[config.mk]
export PLATFORM = asap7
export DESIGN_NAME = axi_eth_tx_arbiter
export DESIGN_NICKNAME = d
export VERILOG_FILES = /design/src/rtl/axi_eth_tx_arbiter.sv
export SDC_FILE = /design/constraint.sdc
export NUM_CORES = 1
export LEC_CHECK = 0
export BUFFER_PORTS_ARGS = -buffer_cell BUFx4_ASAP7_75t_R
export CAP_MARGIN = 0
export CORE_ASPECT_RATIO = 0.7
export CORE_MARGIN = 1.2
export CORE_UTILIZATION = 37
export CORNER = TC
export DETAILED_ROUTE_END_ITERATION = 16
export HOLD_SLACK_MARGIN = 5.0
export PLACE_DENSITY = 0.78
export SETUP_SLACK_MARGIN = 5.0
export SLEW_MARGIN = 40
export SYNTH_ARGS = -nofsm -noshare
export SYNTH_HDL_FRONTEND = slang
export SYNTH_SLANG_ARGS = --single-unit
[constraint.sdc]
# times in ps, capacitances in fF
create_clock -name aclk -period 280 [get_ports aclk]
set_input_delay 56 -clock aclk [delete_from_list [all_inputs] [get_ports aclk]]
set_output_delay 56 -clock aclk [all_outputs]
set_load 2 [all_outputs]
[src/rtl/axi_eth_tx_arbiter.sv]
// axi_eth_tx_arbiter: two-source Ethernet TX arbiter emitting a control frame then the granted data frame; define AXI_ETH_TX_ARB_PRIO_EN for strict s0 priority instead of round-robin
module axi_eth_tx_arbiter #(
  parameter int          DATA_WIDTH = 32,
  parameter int          TXC_WORDS  = 6,
  parameter logic [31:0] TXC_FLAG   = 32'hA000_0000
) (
  input  logic                    aclk,
  input  logic                    areset,
  input  logic [DATA_WIDTH-1:0]   s0_axis_txd_tdata,
  input  logic [DATA_WIDTH/8-1:0] s0_axis_txd_tkeep,
  input  logic                    s0_axis_txd_tlast,
  input  logic                    s0_axis_txd_tvalid,
  output logic                    s0_axis_txd_tready,
  input  logic [DATA_WIDTH-1:0]   s1_axis_txd_tdata,
  input  logic [DATA_WIDTH/8-1:0] s1_axis_txd_tkeep,
  input  logic                    s1_axis_txd_tlast,
  input  logic                    s1_axis_txd_tvalid,
  output logic                    s1_axis_txd_tready,
  output logic [DATA_WIDTH-1:0]   m_axis_txc_tdata,
  output logic [DATA_WIDTH/8-1:0] m_axis_txc_tkeep,
  output logic                    m_axis_txc_tlast,
  output logic                    m_axis_txc_tvalid,
  input  logic                    m_axis_txc_tready,
  output logic [DATA_WIDTH-1:0]   m_axis_txd_tdata,
  output logic [DATA_WIDTH/8-1:0] m_axis_txd_tkeep,
  output logic                    m_axis_txd_tlast,
  output logic                    m_axis_txd_tvalid,
  input  logic                    m_axis_txd_tready,
  output logic                    busy,
  output logic                    grant,
  output logic [15:0]             frame_cnt
);
  typedef enum logic [1:0] {IDLE, CTRL, DATA} state_t;
  state_t                  state, state_nxt;
  logic [3:0]              beat;
  logic                    last_grant, pick, req, ctrl_hs, ctrl_end, data_end;
  logic                    src_tvalid, src_tlast;
  logic [DATA_WIDTH-1:0]   src_tdata;
  logic [DATA_WIDTH/8-1:0] src_tkeep;
  assign req = s0_axis_txd_tvalid | s1_axis_txd_tvalid;
`ifdef AXI_ETH_TX_ARB_PRIO_EN
  assign pick = !s0_axis_txd_tvalid;
`else
  assign pick = (s0_axis_txd_tvalid && s1_axis_txd_tvalid) ? !last_grant : s1_axis_txd_tvalid;
`endif
  // Select the source owning the current frame
  always_comb begin
    src_tdata  = grant ? s1_axis_txd_tdata  : s0_axis_txd_tdata;
    src_tkeep  = grant ? s1_axis_txd_tkeep  : s0_axis_txd_tkeep;
    src_tlast  = grant ? s1_axis_txd_tlast  : s0_axis_txd_tlast;
    src_tvalid = grant ? s1_axis_txd_tvalid : s0_axis_txd_tvalid;
  end
  // Next-state decode and all stream outputs; data path is a pure pass-through in DATA
  always_comb begin
    ctrl_hs            = state == CTRL && m_axis_txc_tready;
    ctrl_end           = ctrl_hs && beat == 4'(TXC_WORDS - 1);
    data_end           = state == DATA && src_tvalid && src_tlast && m_axis_txd_tready;
    state_nxt          = state == IDLE ? (req ? CTRL : IDLE) :
                         state == CTRL ? (ctrl_end ? DATA : CTRL) : (data_end ? IDLE : DATA);
    busy               = state != IDLE;
    m_axis_txc_tvalid  = state == CTRL;
    m_axis_txc_tdata   = m_axis_txc_tvalid && beat == 4'd0 ? DATA_WIDTH'(TXC_FLAG) : '0;
    m_axis_txc_tkeep   = {(DATA_WIDTH/8){m_axis_txc_tvalid}};
    m_axis_txc_tlast   = m_axis_txc_tvalid && beat == 4'(TXC_WORDS - 1);
    m_axis_txd_tvalid  = state == DATA && src_tvalid;
    m_axis_txd_tlast   = state == DATA && src_tlast;
    m_axis_txd_tdata   = state == DATA ? src_tdata : '0;
    m_axis_txd_tkeep   = state == DATA ? src_tkeep : '0;
    s0_axis_txd_tready = state == DATA && !grant && m_axis_txd_tready;
    s1_axis_txd_tready = state == DATA && grant && m_axis_txd_tready;
  end
  // State register
  always_ff @(posedge aclk or posedge areset)
    if (areset) state <= IDLE;
    else state <= state_nxt;
  // Control beat index, advanced only on accepted beats
  always_ff @(posedge aclk or posedge areset)
    if (areset) beat <= '0;
    else if (ctrl_end) beat <= '0;
    else if (ctrl_hs) beat <= beat + 4'd1;
  // Owner of the frame, decided once in IDLE and frozen until the frame ends
  always_ff @(posedge aclk or posedge areset)
    if (areset) grant <= 1'b0;
    else if (state == IDLE && req) grant <= pick;
  // Round-robin history and completed-frame count, updated on the final data beat
  always_ff @(posedge aclk or posedge areset)
    if (areset) begin
      last_grant <= 1'b1;
      frame_cnt  <= '0;
    end else if (data_end) begin
      last_grant <= grant;
      frame_cnt  <= frame_cnt + 16'd1;
    end
endmodule
**Yosys cells after proc, flatten, opt, wreduce, memory -nomap -nowiden**

Cells that the tools add are included.

- Bits in registers: 24
- Bits in latches: 0
- Bits in writable memories: 0
- ROM bits: 0
- Input port bits: 80
- Output and inout port bits: 96
- Word-level logic and storage cells: 46
- Memories: 0

- Add/sub/neg operators: 2
- Multipliers: 0
- Divide/modulo/power cells: 0
- Magnitude comparators: 0
- Eq/ne operators: 3
- Shifts and indexed selects: 0
- Mux-type cells: 15
- Bitwise operators: 1
- Reduce and logical (&&, ||, !) cells: 20

Operators with widths:

| cell | count |
|---|---|
| $mux 32 | 3 |
| $add 16x1->16 const B | 1 |
| $mux 4 | 4 |
| $logic_and 1x1->1 | 14 |
| $mux 2 | 4 |
| $add 4x1->4 const B | 1 |
| $eq 4x3->1 const B | 1 |
| $logic_not 4->1 | 1 |
| $mux 1 | 4 |
| $reduce_bool 2->1 | 2 |
| $eq 2x1->1 const B | 1 |
| $eq 2x2->1 const B | 1 |
| $logic_not 1->1 | 2 |
| $logic_not 2->1 | 1 |
| $or 1x1->1 | 1 |

**Depth between registers and ports, before layout**

Gate-level depths: netlist (run 1).

- Word-level depth: 7
- Depth in mapped cells: 8
- Mapped depth without buffers: 5

**Least setup slack after synthesis (run 1)**

No wires, ideal clock.

- Kind: reg2reg
- Start point: register state[1]
- End point: register frame_cnt[8]
- Library setup time: 27.3 ps
- Arrival time: 247.8 ps
- Required time: 252.7 ps
- Path slack: 4.8 ps
- Cell stages (with the launch flop): 8
- Buffers on the path: 2
- Period minus slack after synthesis: 275.2 ps
- Cell sequence: DFFASRHQNx1 INVx1 NAND2x1 OR4x1 BUFx6f BUFx12f OR3x1 XNOR2x1

- Word-level cells in the longest chain between the ends: 4

Ends and longest elaborated chain:

| what | RTL line | source |
|---|---|---|
| start, declared | 34 | `state_t state, state_nxt;` |
| start signal, assigned | 75 | `else state <= state_nxt;` |
| $eq 2x2->1 | 57 | `data_end = state == DATA && src_tvalid && src_tlast && m_axis_txd_tready;` |
| $logic_and 1x1->1 (3 in series) | 57 |  |
| end signal, assigned | 92 | `frame_cnt <= frame_cnt + 16'd1;` |
| end, declared | 31 | `output logic [15:0] frame_cnt` |

No other way between the ends.
A chain may end at the register's enable or synchronous reset.

**Worst setup path in the final report (run 1)**

- Start point: register grant
- End point: output m_axis_txd_tdata[7]

- Word-level cells in the longest chain between the ends: 2

Ends and longest elaborated chain:

| what | RTL line | source |
|---|---|---|
| start, declared | 30 | `output logic grant,` |
| start signal, assigned | 84 | `else if (state == IDLE && req) grant <= pick;` |
| $mux 32 | 48 | `src_tdata = grant ? s1_axis_txd_tdata : s0_axis_txd_tdata;` |
| $mux 32 | 67 | `m_axis_txd_tdata = state == DATA ? src_tdata : '0;` |
| end, declared | 24 | `output logic [DATA_WIDTH-1:0] m_axis_txd_tdata,` |

No other way between the ends.

==> results by stage, run 1 <==
Routing:
- The antenna violation net count after detailed routing is 0.
- The number of vias per cell after detailed routing is 6.239.
- The residual DRC count is 0.
- The total wire length is 973 µm.
- Dividing the detail-routed wire length by the instance count gives 2.172 µm.
- The count of TritonRoute iterations in the first routing pass is 3.
- The first routing iteration left 33 violations.
- The via total after detailed routing is 2,795.

Floorplan:
- The floorplan step defined a core boundary enclosing 71.65 µm².
- The die is 9.603 µm tall.
- Pin placement for this block handled 176 I/O pins.
- The effective utilization at floorplan is 38.28%.
- The die outline area is 121.9 µm².
- The die extent in x is 12.69 µm.
- Row generation in the floorplan step produced 26 rows.

Synth:
- The number of cells produced by synthesis is 211.
- Counting distinct cell types in the post-synthesis netlist gives 28.
- Synthesis inferred 24 register bits.
- The synthesized area per cell is 0.1300 µm².
- For this run, the register share of the synthesized area comes to 33.17%.
- For this run, the number of Yosys warnings is 1.
- The cell area that synthesis handed to floorplanning was 27.43 µm².

Timing:
- The count of pins over their slew limit is 0.
- Once routing completed, OpenROAD measured the worst setup slack at -33.26 ps.
- The final-layout worst hold slack is 26.17 ps.
- Setup repair after global routing could not meet its margin everywhere.
- The minimum clock period is 313.3 ps.
- The total count of hold-check failures in the final report is 0.
- Dividing the final minimum period by the clock period gives 111.9%.
- For the pin with the worst max-slew slack, the measured transition is 89.69 ps.
- Setup violations remaining at the end of the flow were counted as 54.
- The worst clock skew is 5.349 ps.
- After routing, the total negative slack on setup checks comes to -1312 ps.
- Based on the critical path, the design can be clocked at up to 3192 MHz.
- Measured against its own limit, the worst slew margin works out to 71.97%.

Outcome:
- The flow ran to the end, but the final reports show violations.
- The checks that failed: negative setup slack.

Worst setup path:
- STA classifies the critical path endpoint as an output pin.
- For the worst flop-to-flop path, the logic depth is 7.
- The required time of the critical path is 224 ps.
- The data arrival time of the critical path is 257 ps.
- The kind of critical path is register to output pin.
- The source of the critical timing path is grant.
- The worst register-to-register path ends at frame_cnt[3].
- The worst setup path is launched from a register.
- The worst register-to-register path begins at grant.
- The worst-path maximum fanout is 8.
- Setup slack on the worst reg-to-reg path comes out at -18 ps.

Power:
- In this run the static leakage power is 57.06 nW.
- The largest voltage drop on the vdd net is 5886 µV.
- The internal cell power is 0.0004596 W.
- Of the total power, the share spent switching nets is 37.86%.
- The proportion of power drawn by flip-flops and latches is 18.5%.
- The power spent charging and discharging nets is 0.0002801 W.
- The ratio of total power to cell area is 14,850 mW/mm².
- The combinational power share is 76.2%.
- The part of the power in the clock network is 5.4%.

Place:
- The worst-case setup slack after placement is -5.436 ps.
- Summed over all nets, the half-perimeter wirelength after detailed placement is 725 µm.
- After detailed placement, the total cell area comes to 43.38 µm².
- The total of buffers placed on input and output ports is 145.
- The placed instance count is 423.
- The congestion estimate from routability-driven global placement came to 0.5436.

Worst hold path:
- The tightest min-delay check is of the primary input to async pin type.

Final layout:
- The antenna diode count is 0.
- The final non-filler cell total is 448.
- After routing the design area is 49.81 µm².
- The net count reported at finish is 478.
- The layout overhead on the synthesized area is 81.61%.
- The most common library cell in the layout ignoring fill and taps is BUFx4.
- Of the cells placed in the final design, the portion with a size suffix greater than 1 is 62.88%.
- In the layout the commonest cells are BUFx4 (97), BUFx6f (66), AO22x2 (36), TIELOx1 (30).

CTS:
- The maximum clock insertion buffer count is 2.
- The clock net sink count is 24.
- Clock-pin slew was measured on the worst setup and hold paths at 39 ps.
- The total clock buffers created by CTS is 3.
- The CTS tree is built.
- Clock latency on the worst-skew pair, taken at its later pin, is 48 ps.
- The root buffer cell is BUFx2.
- The number of H-tree levels is 1.

Job:
- The max-cap violation count is 0.

Global routing:
- The wire length of the first global-routing pass is 1.427 mm.
- For this run the aggregate overflow at the end of global routing stands at 0.
- Entering global routing, the biggest net connects 20 pins.
- The total routing usage reported by global routing is 9.335%.
- The number of global-route vias before repair is 2,670.
-- sequential cells by signal, indices dropped and copies added, names as in the netlist --
signal and cells:
last_grant 1, state 2, grant 1, beat 4
frame_cnt 16
-- what timing repair did --
action                     CTS  global route
pin swaps                   48            12
resized for setup          152            29
cloned                       9             0
setup endpoints to repair   58            66
setup buffers               12             3
hold buffers                 0             0
-- stage by stage --
stage                     utilization (%)  total power, W
after floorplan                         -       0.0003703
after global routing                69.52       0.0007667
after global placement              60.54       0.0005308
after CTS                           68.01       0.0007049
final                               69.52       0.0007398
after detailed placement            60.54       0.0005331
-- cell usage after synthesis, drive strengths merged --
| cell | count | area [µm²] |
|---|---|---|
| OR4 | 9 | 0.9185 |
| OR5 | 5 | 0.5832 |
| AO21 | 3 | 0.2624 |
| TIELO | 1 | 0.04374 |
| AND5 | 1 | 0.1166 |
| NOR2 | 5 | 0.4374 |
| AND3 | 3 | 0.2624 |
| OA211 | 1 | 0.1166 |
| OR3 | 8 | 0.6998 |
| TIEHI | 1 | 0.04374 |
| AO22 | 37 | 4.855 |
| INV | 26 | 1.181 |
| AND2 | 5 | 0.4957 |
| OAI21 | 4 | 0.4666 |
| NAND2 | 5 | 0.4374 |
| XOR2 | 1 | 0.1604 |
| XNOR2 | 15 | 2.522 |
| AND4 | 1 | 0.1021 |
| OA21 | 3 | 0.3062 |
| BUF | 51 | 4.053 |
| DFFASRHQN | 24 | 9.098 |
| AOI21 | 1 | 0.1166 |
| OAI22 | 1 | 0.1458 |
-- final cells by class --
type                       count  area [µm²]
sequential                    24       9.098
inverter                      26       1.196
tie                           54       2.362
timing repair buffer         181       21.16
multi-input combinational    108       14.26
clock buffer                   3      0.2187
fill                         364       21.84
tap                           52       1.516
-- worst max path at each step --
stage                           end  slack (ps)  depth (start not counted)
2_1_floorplan         frame_cnt[10]          11                          5
3_3_place_gp           frame_cnt[4]        -0.9                          6
3_5_place_dp          frame_cnt[10]          -5                          6
4_1_cts         m_axis_txd_tdata[2]         -29                          6
5_1_grt        m_axis_txd_tdata[21]         -42                          6
6_report        m_axis_txd_tdata[7]         -33                          6
-- critical path: stages (launching register included) --
cell and delay, ps:
DFFASRHQNx1 69, BUFx3 26, INVx4 8, AND3x4 38, BUFx6f 25, AO22x2 24, BUFx6f 17
-- kinds of logic after synthesis --
group	after synthesis	synth area share, %
buffers and inverters	77	19.09
xor gates and xnor gates	16	9.782
other	2	0.3190
AOI/OAI and AO/OA	50	22.86
DFF	24	33.17
and+or+nand+nor	42	14.78
-- power by group through the flow --
| stage | clock [W] | sequential [W] | combinational (W) |
|---|---|---|---|
| CTS | 0.0000408 | 0.000134 | 0.000530 |
| floorplan | 0 | 0.000135 | 0.000235 |
| global route | 0.0000443 | 0.000139 | 0.000584 |
| detailed placement | 0 | 0.000141 | 0.000392 |
| global placement | 0 | 0.000141 | 0.000390 |
| finish | 0.0000397 | 0.000137 | 0.000563 |
-- metal layers --
layer / track usage (%) / part of all wire [%] / vias to the layer above / wire length [µm]
M1: - / - / 996 / -
M2: 20.56 / 36 / 1426 / 346
M3: 17.02 / 40 / 261 / 387
M4: 3.808 / 12 / 112 / 118
M5: 4.334 / 12 / 0 / 121
M6: 0 / 0 / 0 / 0
M7: 0 / 0 / - / 0
Note: power is estimated with default switching activity, not from simulation.
==> inputs of run 2 (changes only) <==
--- a/config.mk
+++ b/config.mk
@@ -9,11 +9,11 @@
 export CAP_MARGIN = 0
 export CORE_ASPECT_RATIO = 0.7
 export CORE_MARGIN = 1.2
-export CORE_UTILIZATION = 37
+export CORE_UTILIZATION = 45
 export CORNER = TC
 export DETAILED_ROUTE_END_ITERATION = 16
 export HOLD_SLACK_MARGIN = 5.0
-export PLACE_DENSITY = 0.78
+export PLACE_DENSITY = 0.88
 export SETUP_SLACK_MARGIN = 5.0
 export SLEW_MARGIN = 40
 export SYNTH_ARGS = -nofsm -noshare
==> constraint.sdc (replaced) <==
# times in ps, capacitances in fF
create_clock -name aclk -period 390 [get_ports aclk]
set_input_delay 78 -clock aclk [delete_from_list [all_inputs] [get_ports aclk]]
set_output_delay 78 -clock aclk [all_outputs]
set_load 2 [all_outputs]
==> run 2 against run 1 <==
Net effect: the flow now finishes without violations; cell area decreased by 14%; global-route usage increased by 0.56 points; critical path depth decreased by 1; clock skew increased by 0.065 ps; register-to-register slack improved by 99 ps; non-clock buffer count decreased by 29; first-iteration DRC count decreased by 24%; cell count decreased by 7.6%; total power decreased by 45%; sequential share of layout area increased by 3.0 points; critical path type unchanged; largest cell class unchanged; highest routed layer unchanged.
==> results by stage, run 2 (synthesis results as in run 1) <==
Final layout:
- The net count reported at finish is 449.
- The largest registers in the layout are frame_cnt: 16 flops, beat: 4 flops, state: 2 flops.
- The share of final-layout standard cells stronger than drive strength 1 is 47.28%.
- Leaving out fill and tap cells, the most frequent cell in the layout is BUFx4.
- The largest register by flop count is frame_cnt.
- The flip-flop count of the largest register, all copies and words added is 16.
- 0 antenna diodes ended up in the layout.
- In the layout the commonest cells are BUFx4 (145), AO22x1 (37), TIELOx1 (30), INVx1 (25).
- The layout overhead on the synthesized area is 56.03%.

Global routing:
- Entering global routing, the biggest net connects 27 pins.
- The total overflow left after global routing is 0.
- The total routing usage reported by global routing is 9.897%.
- The number of global-route vias before repair is 2,327.
- The first global-routing pass estimated 1.308 mm of wire.

CTS:
- CTS saw 24 sinks.
- The number of clock buffers added by TritonCTS is 3.
- CTS placed an instance of BUFx2 at the clock tree root.
- The maximum clock insertion buffer count is 2.
- TritonCTS built the clock tree.
- The clock network latency to the later pin of the worst-skew pair is 50 ps.
- Hold repair after CTS inserted 0 buffers.
- After clock tree synthesis, the clock-pin slew on the worst setup and hold paths is 41 ps.
- The number of H-tree levels is 1.

Worst hold path:
- Counting instances, the worst hold path has a depth of 3.
- The path with the worst hold slack has its endpoint at grant.
- The class of the tightest hold or removal check is primary input to register.
- The startpoint of the lowest-slack hold path is s1_axis_txd_tvalid.

Worst setup path:
- The depth of the worst register-to-register path is 5.
- The endpoint of the most critical register-to-register path is frame_cnt[14].
- The required time of the critical path is 312 ps.
- The register-to-register path setup slack is 81 ps.
- At the worst endpoint, the arrival time is 292 ps.
- Of all nets on the critical path, the largest fanout is 26.
- The type of destination of the critical path is an output pin.
- The critical register-to-register path startpoint is state[1].
- STA classifies the critical path startpoint as a register.
- The kind of critical path is register to output pin.

Place:
- The total of buffers placed on input and output ports is 145.
- The routability-driven placement congestion ratio is 0.6016.
- Before CTS, the worst setup slack after placement is 71.00 ps.
- Detailed placement ended at an HPWL of 775.4 µm.

Timing:
- After layout, the worst setup slack is 20.03 ps.
- After layout, the minimum clock period comes to 370.0 ps.
- The worst clock skew is 5.413 ps.
- In the final timing run, aggregate negative setup slack is 0 ps.
- Setup repair after global routing left no endpoint under its margin.
- The count of pins over their slew limit was 0.
- The worst-margin pin slew is 117.8 ps.
- The final critical path takes up 94.86% of the cycle.
- Setup violations remaining at the end of the flow were counted as 0.
- The relative max-transition margin is 63.19%.
- Timing would allow up to 2703 MHz.
- The total count of hold-check failures in the final report is 0.

Routing:
- The first TritonRoute pass finished after 2 iterations.
- In this run the remaining antenna-violating nets after routing total 0.
- Detailed routing inserted a total of 2,571 vias.
- After detailed routing, the number of vias per cell comes to 6.210.
- The total wire length is 887 µm.
- Dividing the detail-routed wire length by the instance count gives 2.143 µm.
- The residual DRC count is 0.
- The detailed router finished its first iteration with 25 violations.

Floorplan:
- The initial utilization of the core area, before any placement, comes to 47.55%.
- Measured along the y axis, the die boundary spans 8.931 µm.
- In this run the horizontal extent of the chip is 11.73 µm.
- The floorplan has 23 rows.
- The count of pins on the block boundary is 176.
- The core region is 57.68 µm².
- The die outline area is 104.8 µm².

Power:
- The analysis attributes to cell leakage a power of 40.14 nW.
- The worst-case IR drop observed on VDD is 4821 µV.
- The ratio of total power to cell area is 9462 mW/mm².

Job:
- The max-cap violation count is 0.

Outcome:
- The run finished with clean final reports.
## run 2: worst max-delay path by stage
stage                       start              endpoint  slack (ps)  depth (start not counted)
6_report                 state[1]   m_axis_txd_tdata[8]          20                          5
5_1_grt                  state[1]   m_axis_txd_tdata[1]          11                          5
4_1_cts                  state[1]   m_axis_txd_tdata[1]          14                          5
3_5_place_dp   s1_axis_txd_tvalid         frame_cnt[10]          71                          6
3_3_place_gp   s1_axis_txd_tvalid         frame_cnt[10]          76                          6
2_1_floorplan            state[1]  m_axis_txd_tdata[25]          98                          5
## run 2: power by group
group	total [W]	switching (W)	internal (W)
Combinational	0.000260	0.000113	0.000147
Clock	0.0000381	0.0000215	0.0000166
Sequential	0.000107	0.0000275	0.0000790
Total	0.000405	0.000162	0.000242
## run 2: through the flow
stage / hold WS, ps / cell area [µm²] / power (W) / instances / utilization [%]
finish: 51.65 / 42.79 / 0.0004049 / 414 / 74.19
global route: 50.26 / 42.79 / 0.0004211 / 414 / 74.19
CTS: 50.74 / 42.70 / 0.0004042 / 413 / 74.04
detailed placement: 66.09 / 42.31 / 0.0003674 / 409 / 73.36
global placement: 65.67 / 42.31 / 0.0003651 / 409 / 73.36
floorplan: 68.05 / 29.70 / 0.0002654 / 263 / -
## run 2: cell type report
cell class	instances	area, µm²
tap	46	1.341
inverter	26	1.181
timing repair buffer	152	15.41
tie	54	2.362
multi-input combinational	108	13.01
sequential	24	9.098
clock buffer	4	0.3937
fill	334	14.89
## run 2: what timing repair did
item,4_1_cts,5_1_grt
setup endpoints to repair,0,21
setup buffers,0,1
resized for setup,0,0
endpoints found under the hold margin,0,0
## run 2: worst max-delay path, stage by stage, from the launching register on
cell and delay, ps:
DFFASRHQNx1 73, INVx1 33, AND3x1 36, BUFx3 36, AO22x1 33, BUFx4 26
## run 2: per-layer routing
metal	global-route usage [%]	routed length, µm	vias up
M1	-	-	937
M2	20.80	276	1250
M3	18.26	360	273
M4	6.123	155	111
M5	3.602	94	0
M6	0	0	0
M7	0	0	-
==> inputs of run 3 (changes only) <==
--- a/config.mk
+++ b/config.mk
@@ -8,7 +8,7 @@
 export BUFFER_PORTS_ARGS = -buffer_cell BUFx4_ASAP7_75t_R
 export CAP_MARGIN = 0
 export CORE_ASPECT_RATIO = 0.7
-export CORE_MARGIN = 1.2
+export CORE_MARGIN = 0.5
 export CORE_UTILIZATION = 45
 export CORNER = TC
 export DETAILED_ROUTE_END_ITERATION = 16
==> run 3 against run 2 <==
Net effect: cell area is 0.34% higher; die area down 26%; first-iteration DRC count grew 52%; highest routed layer unchanged.
==> results by stage, run 3 (synthesis results as in run 1) <==
Outcome:
- The flow ran to the end, and the final reports show no timing, DRC or antenna violations.

Global routing:
- Global routing finished with a remaining overflow of 0.
- Global routing used 11.10% of the available tracks.
- The number of global-route vias before repair is 2,408.
- Entering global routing, the biggest net connects 38 pins.
- The first global-routing pass estimated 1.119 mm of wire.

Timing:
- In the final timing run, aggregate negative setup slack is 0 ps.
- The clock period could shrink to 370.4 ps.
- Dividing the final minimum period by the clock period gives 94.98%.
- The post-route worst setup slack is 19.60 ps.
- For the pin with the worst max-slew slack, the measured transition is 81.92 ps.
- The count of pins over their slew limit is 0.
- Setup repair after global routing left no endpoint under its margin.
- The relative max-transition margin is 74.40%.
- The highest achievable clock rate is 2700 MHz.
- Setup violations remaining at the end of the flow were counted as 0.
- The worst clock skew is 6.006 ps.
- The total count of hold-check failures in the final report came to 0.

Routing:
- The count of TritonRoute iterations in the first routing pass is 2.
- Summed over all nets, wire length on M4 after detailed routing comes to 104 µm.
- In this run the remaining antenna-violating nets after routing total 0.
- The routed length on M2 is 232 µm.
- The mean routed wirelength per cell is 1.722 µm.
- The residual DRC count is 0.
- Summed over all nets, wire length on M3 after detailed routing comes to 302 µm.
- After detailed routing, the total wire length is 720 µm.
- The via total after detailed routing is 2,577.
- In this run, the number of DRC markers left after iteration 0 of detailed routing was 38.
- The number of vias per cell after detailed routing is 6.165.

CTS:
- The root buffer cell is BUFx2.
- The maximum clock insertion buffer count is 2.
- The number of H-tree levels is 1.
- TritonCTS created 3 clock buffers.
- TritonCTS built the clock tree.
- Counting every sink on the clock net gives 24.
- The clock-pin slew reported for the worst setup and hold paths after clock tree synthesis is 43 ps.
- The clock network latency to the later pin of the worst-skew pair is 51 ps.

Power:
- The leakage power is 40.19 nW.
- The worst-case IR drop observed on VDD is 3054 µV.
- The ratio of total power to cell area is 9321 mW/mm².

Final layout:
- The library cells used most frequently in the layout, excluding fill and tap cells, are BUFx4 (145), AO22x1 (37), TIELOx1 (30).
- The largest register by flop count is frame_cnt.
- In the final layout, the registers with the most flip-flops are frame_cnt: 16 flops, beat: 4 flops, state: 2 flops.
- Compared with the post-synthesis result, the final layout area differs by 56.57%.
- The layout has 357 filler cells.
- The library cell used most frequently in the layout, excluding fill and tap cells, is BUFx4.
- The register with the most flip-flops in the layout has 16 of them.
- The repair_antennas step left the layout with diodes totalling 0.
- The net count reported at finish is 451.
- The share of final-layout standard cells stronger than drive strength 1 is 47.84%.

Worst setup path:
- At the worst endpoint, the required time is 312 ps.
- The worst setup path is of the register to output pin kind.
- The worst setup path is captured at an output pin.
- STA classifies the critical path startpoint as a register.
- The data arrival time of the critical path is 292 ps.
- The worst-path maximum fanout is 37.

Place:
- The count of buffers added on input and output ports is 145.
- The routability-driven placement congestion ratio is 0.5654.
- Detailed placement finished with a half-perimeter wire length of 606.4 µm.
- The worst-case setup slack after placement is 74.45 ps.

Floorplan:
- The floorplan core area is 60.19 µm².
- The die is 10.33 µm wide.
- The initial utilization of the core area, before any placement, comes to 45.57%.
- The die outline area is 77.80 µm².
- For this design the top-level I/O count stands at 176.
- The total number of placement rows is 24.
- The die extent in y is 7.531 µm.

Job:
- The tool flagged a number of max-cap violations equal to 0.

Worst hold path:
- The class of the tightest hold or removal check is primary input to async pin.
-- run 3: cell count changes in the layout (fill, tap and decap cells not counted) --
cell | before | now
BUFx3 | 7 | 9
BUFx8 | 1 | 0
INVx1 | 25 | 24
INVx2 | 0 | 1
INVx3 | 0 | 1
-- run 3: worst paths after layout --
path,start,to,slack [ps],depth (start not counted)
min in group aclk,s1_axis_txd_tvalid,grant,49,3
hold reg to reg,frame_cnt[15],frame_cnt[15],64,2
setup / recovery,state[1],m_axis_txd_tdata[20],20,5
max in group asynchronous,areset,last_grant,251,3
setup reg to reg,grant,frame_cnt[10],68,7
hold / removal,areset,beat[2],43,2
-- run 3: cell type report --
type	count	area (µm²)	share of cell area, %
tie	54	2.362	5.501
tap	48	1.400	3.260
clock inverter	1	0.07290	0.1698
sequential	24	9.098	21.19
timing repair buffer	154	15.59	36.30
multi-input combinational	108	13.01	30.29
inverter	26	1.196	2.784
clock buffer	3	0.2187	0.5093
-- run 3: layer usage --
layer / part of all wire, % / global-route usage, % / vias up
M6: 0 / 0 / 0
M7: 0 / 0 / -
M1: - / - / 943
M4: 14 / 4.769 / 117
M3: 42 / 20.30 / 262
M2: 32 / 24.06 / 1255
M5: 11 / 5.399 / 0
-- run 3: report_power, final --
| group | total [W] | internal [W] | switching, W |
|---|---|---|---|
| combinational | 0.000264 | 0.000150 | 0.000113 |
| clock | 0.0000313 | 0.00000909 | 0.0000222 |
| sequential | 0.000105 | 0.0000789 | 0.0000264 |
-- run 3: critical path, cell delays in order, from the launching register on --
cell,delay (ps)
DFFASRHQNx1,77
INVx2,24
AND3x1,28
BUFx3,39
AO22x1,38
BUFx4,26
-- run 3: repair_timing --
| action | 4_1_cts | 5_1_grt |
|---|---|---|
| resized for setup | 0 | 1 |
| setup endpoints to repair | 0 | 37 |
| hold buffers | 0 | 0 |
| setup buffers | 0 | 4 |
-- run 3: through the flow --
step	instance area [µm²]	instances	hold slack [ps]	utilization, %	power, W
after floorplan	29.70	263	68.05	-	0.0002654
after CTS	42.57	414	42.69	70.74	0.0003924
after detailed placement	42.28	410	66.70	70.25	0.0003621
final	42.94	418	42.73	71.34	0.0004002
after global routing	42.94	418	42.77	71.34	0.0004142
after global placement	42.28	410	65.38	70.25	0.0003592
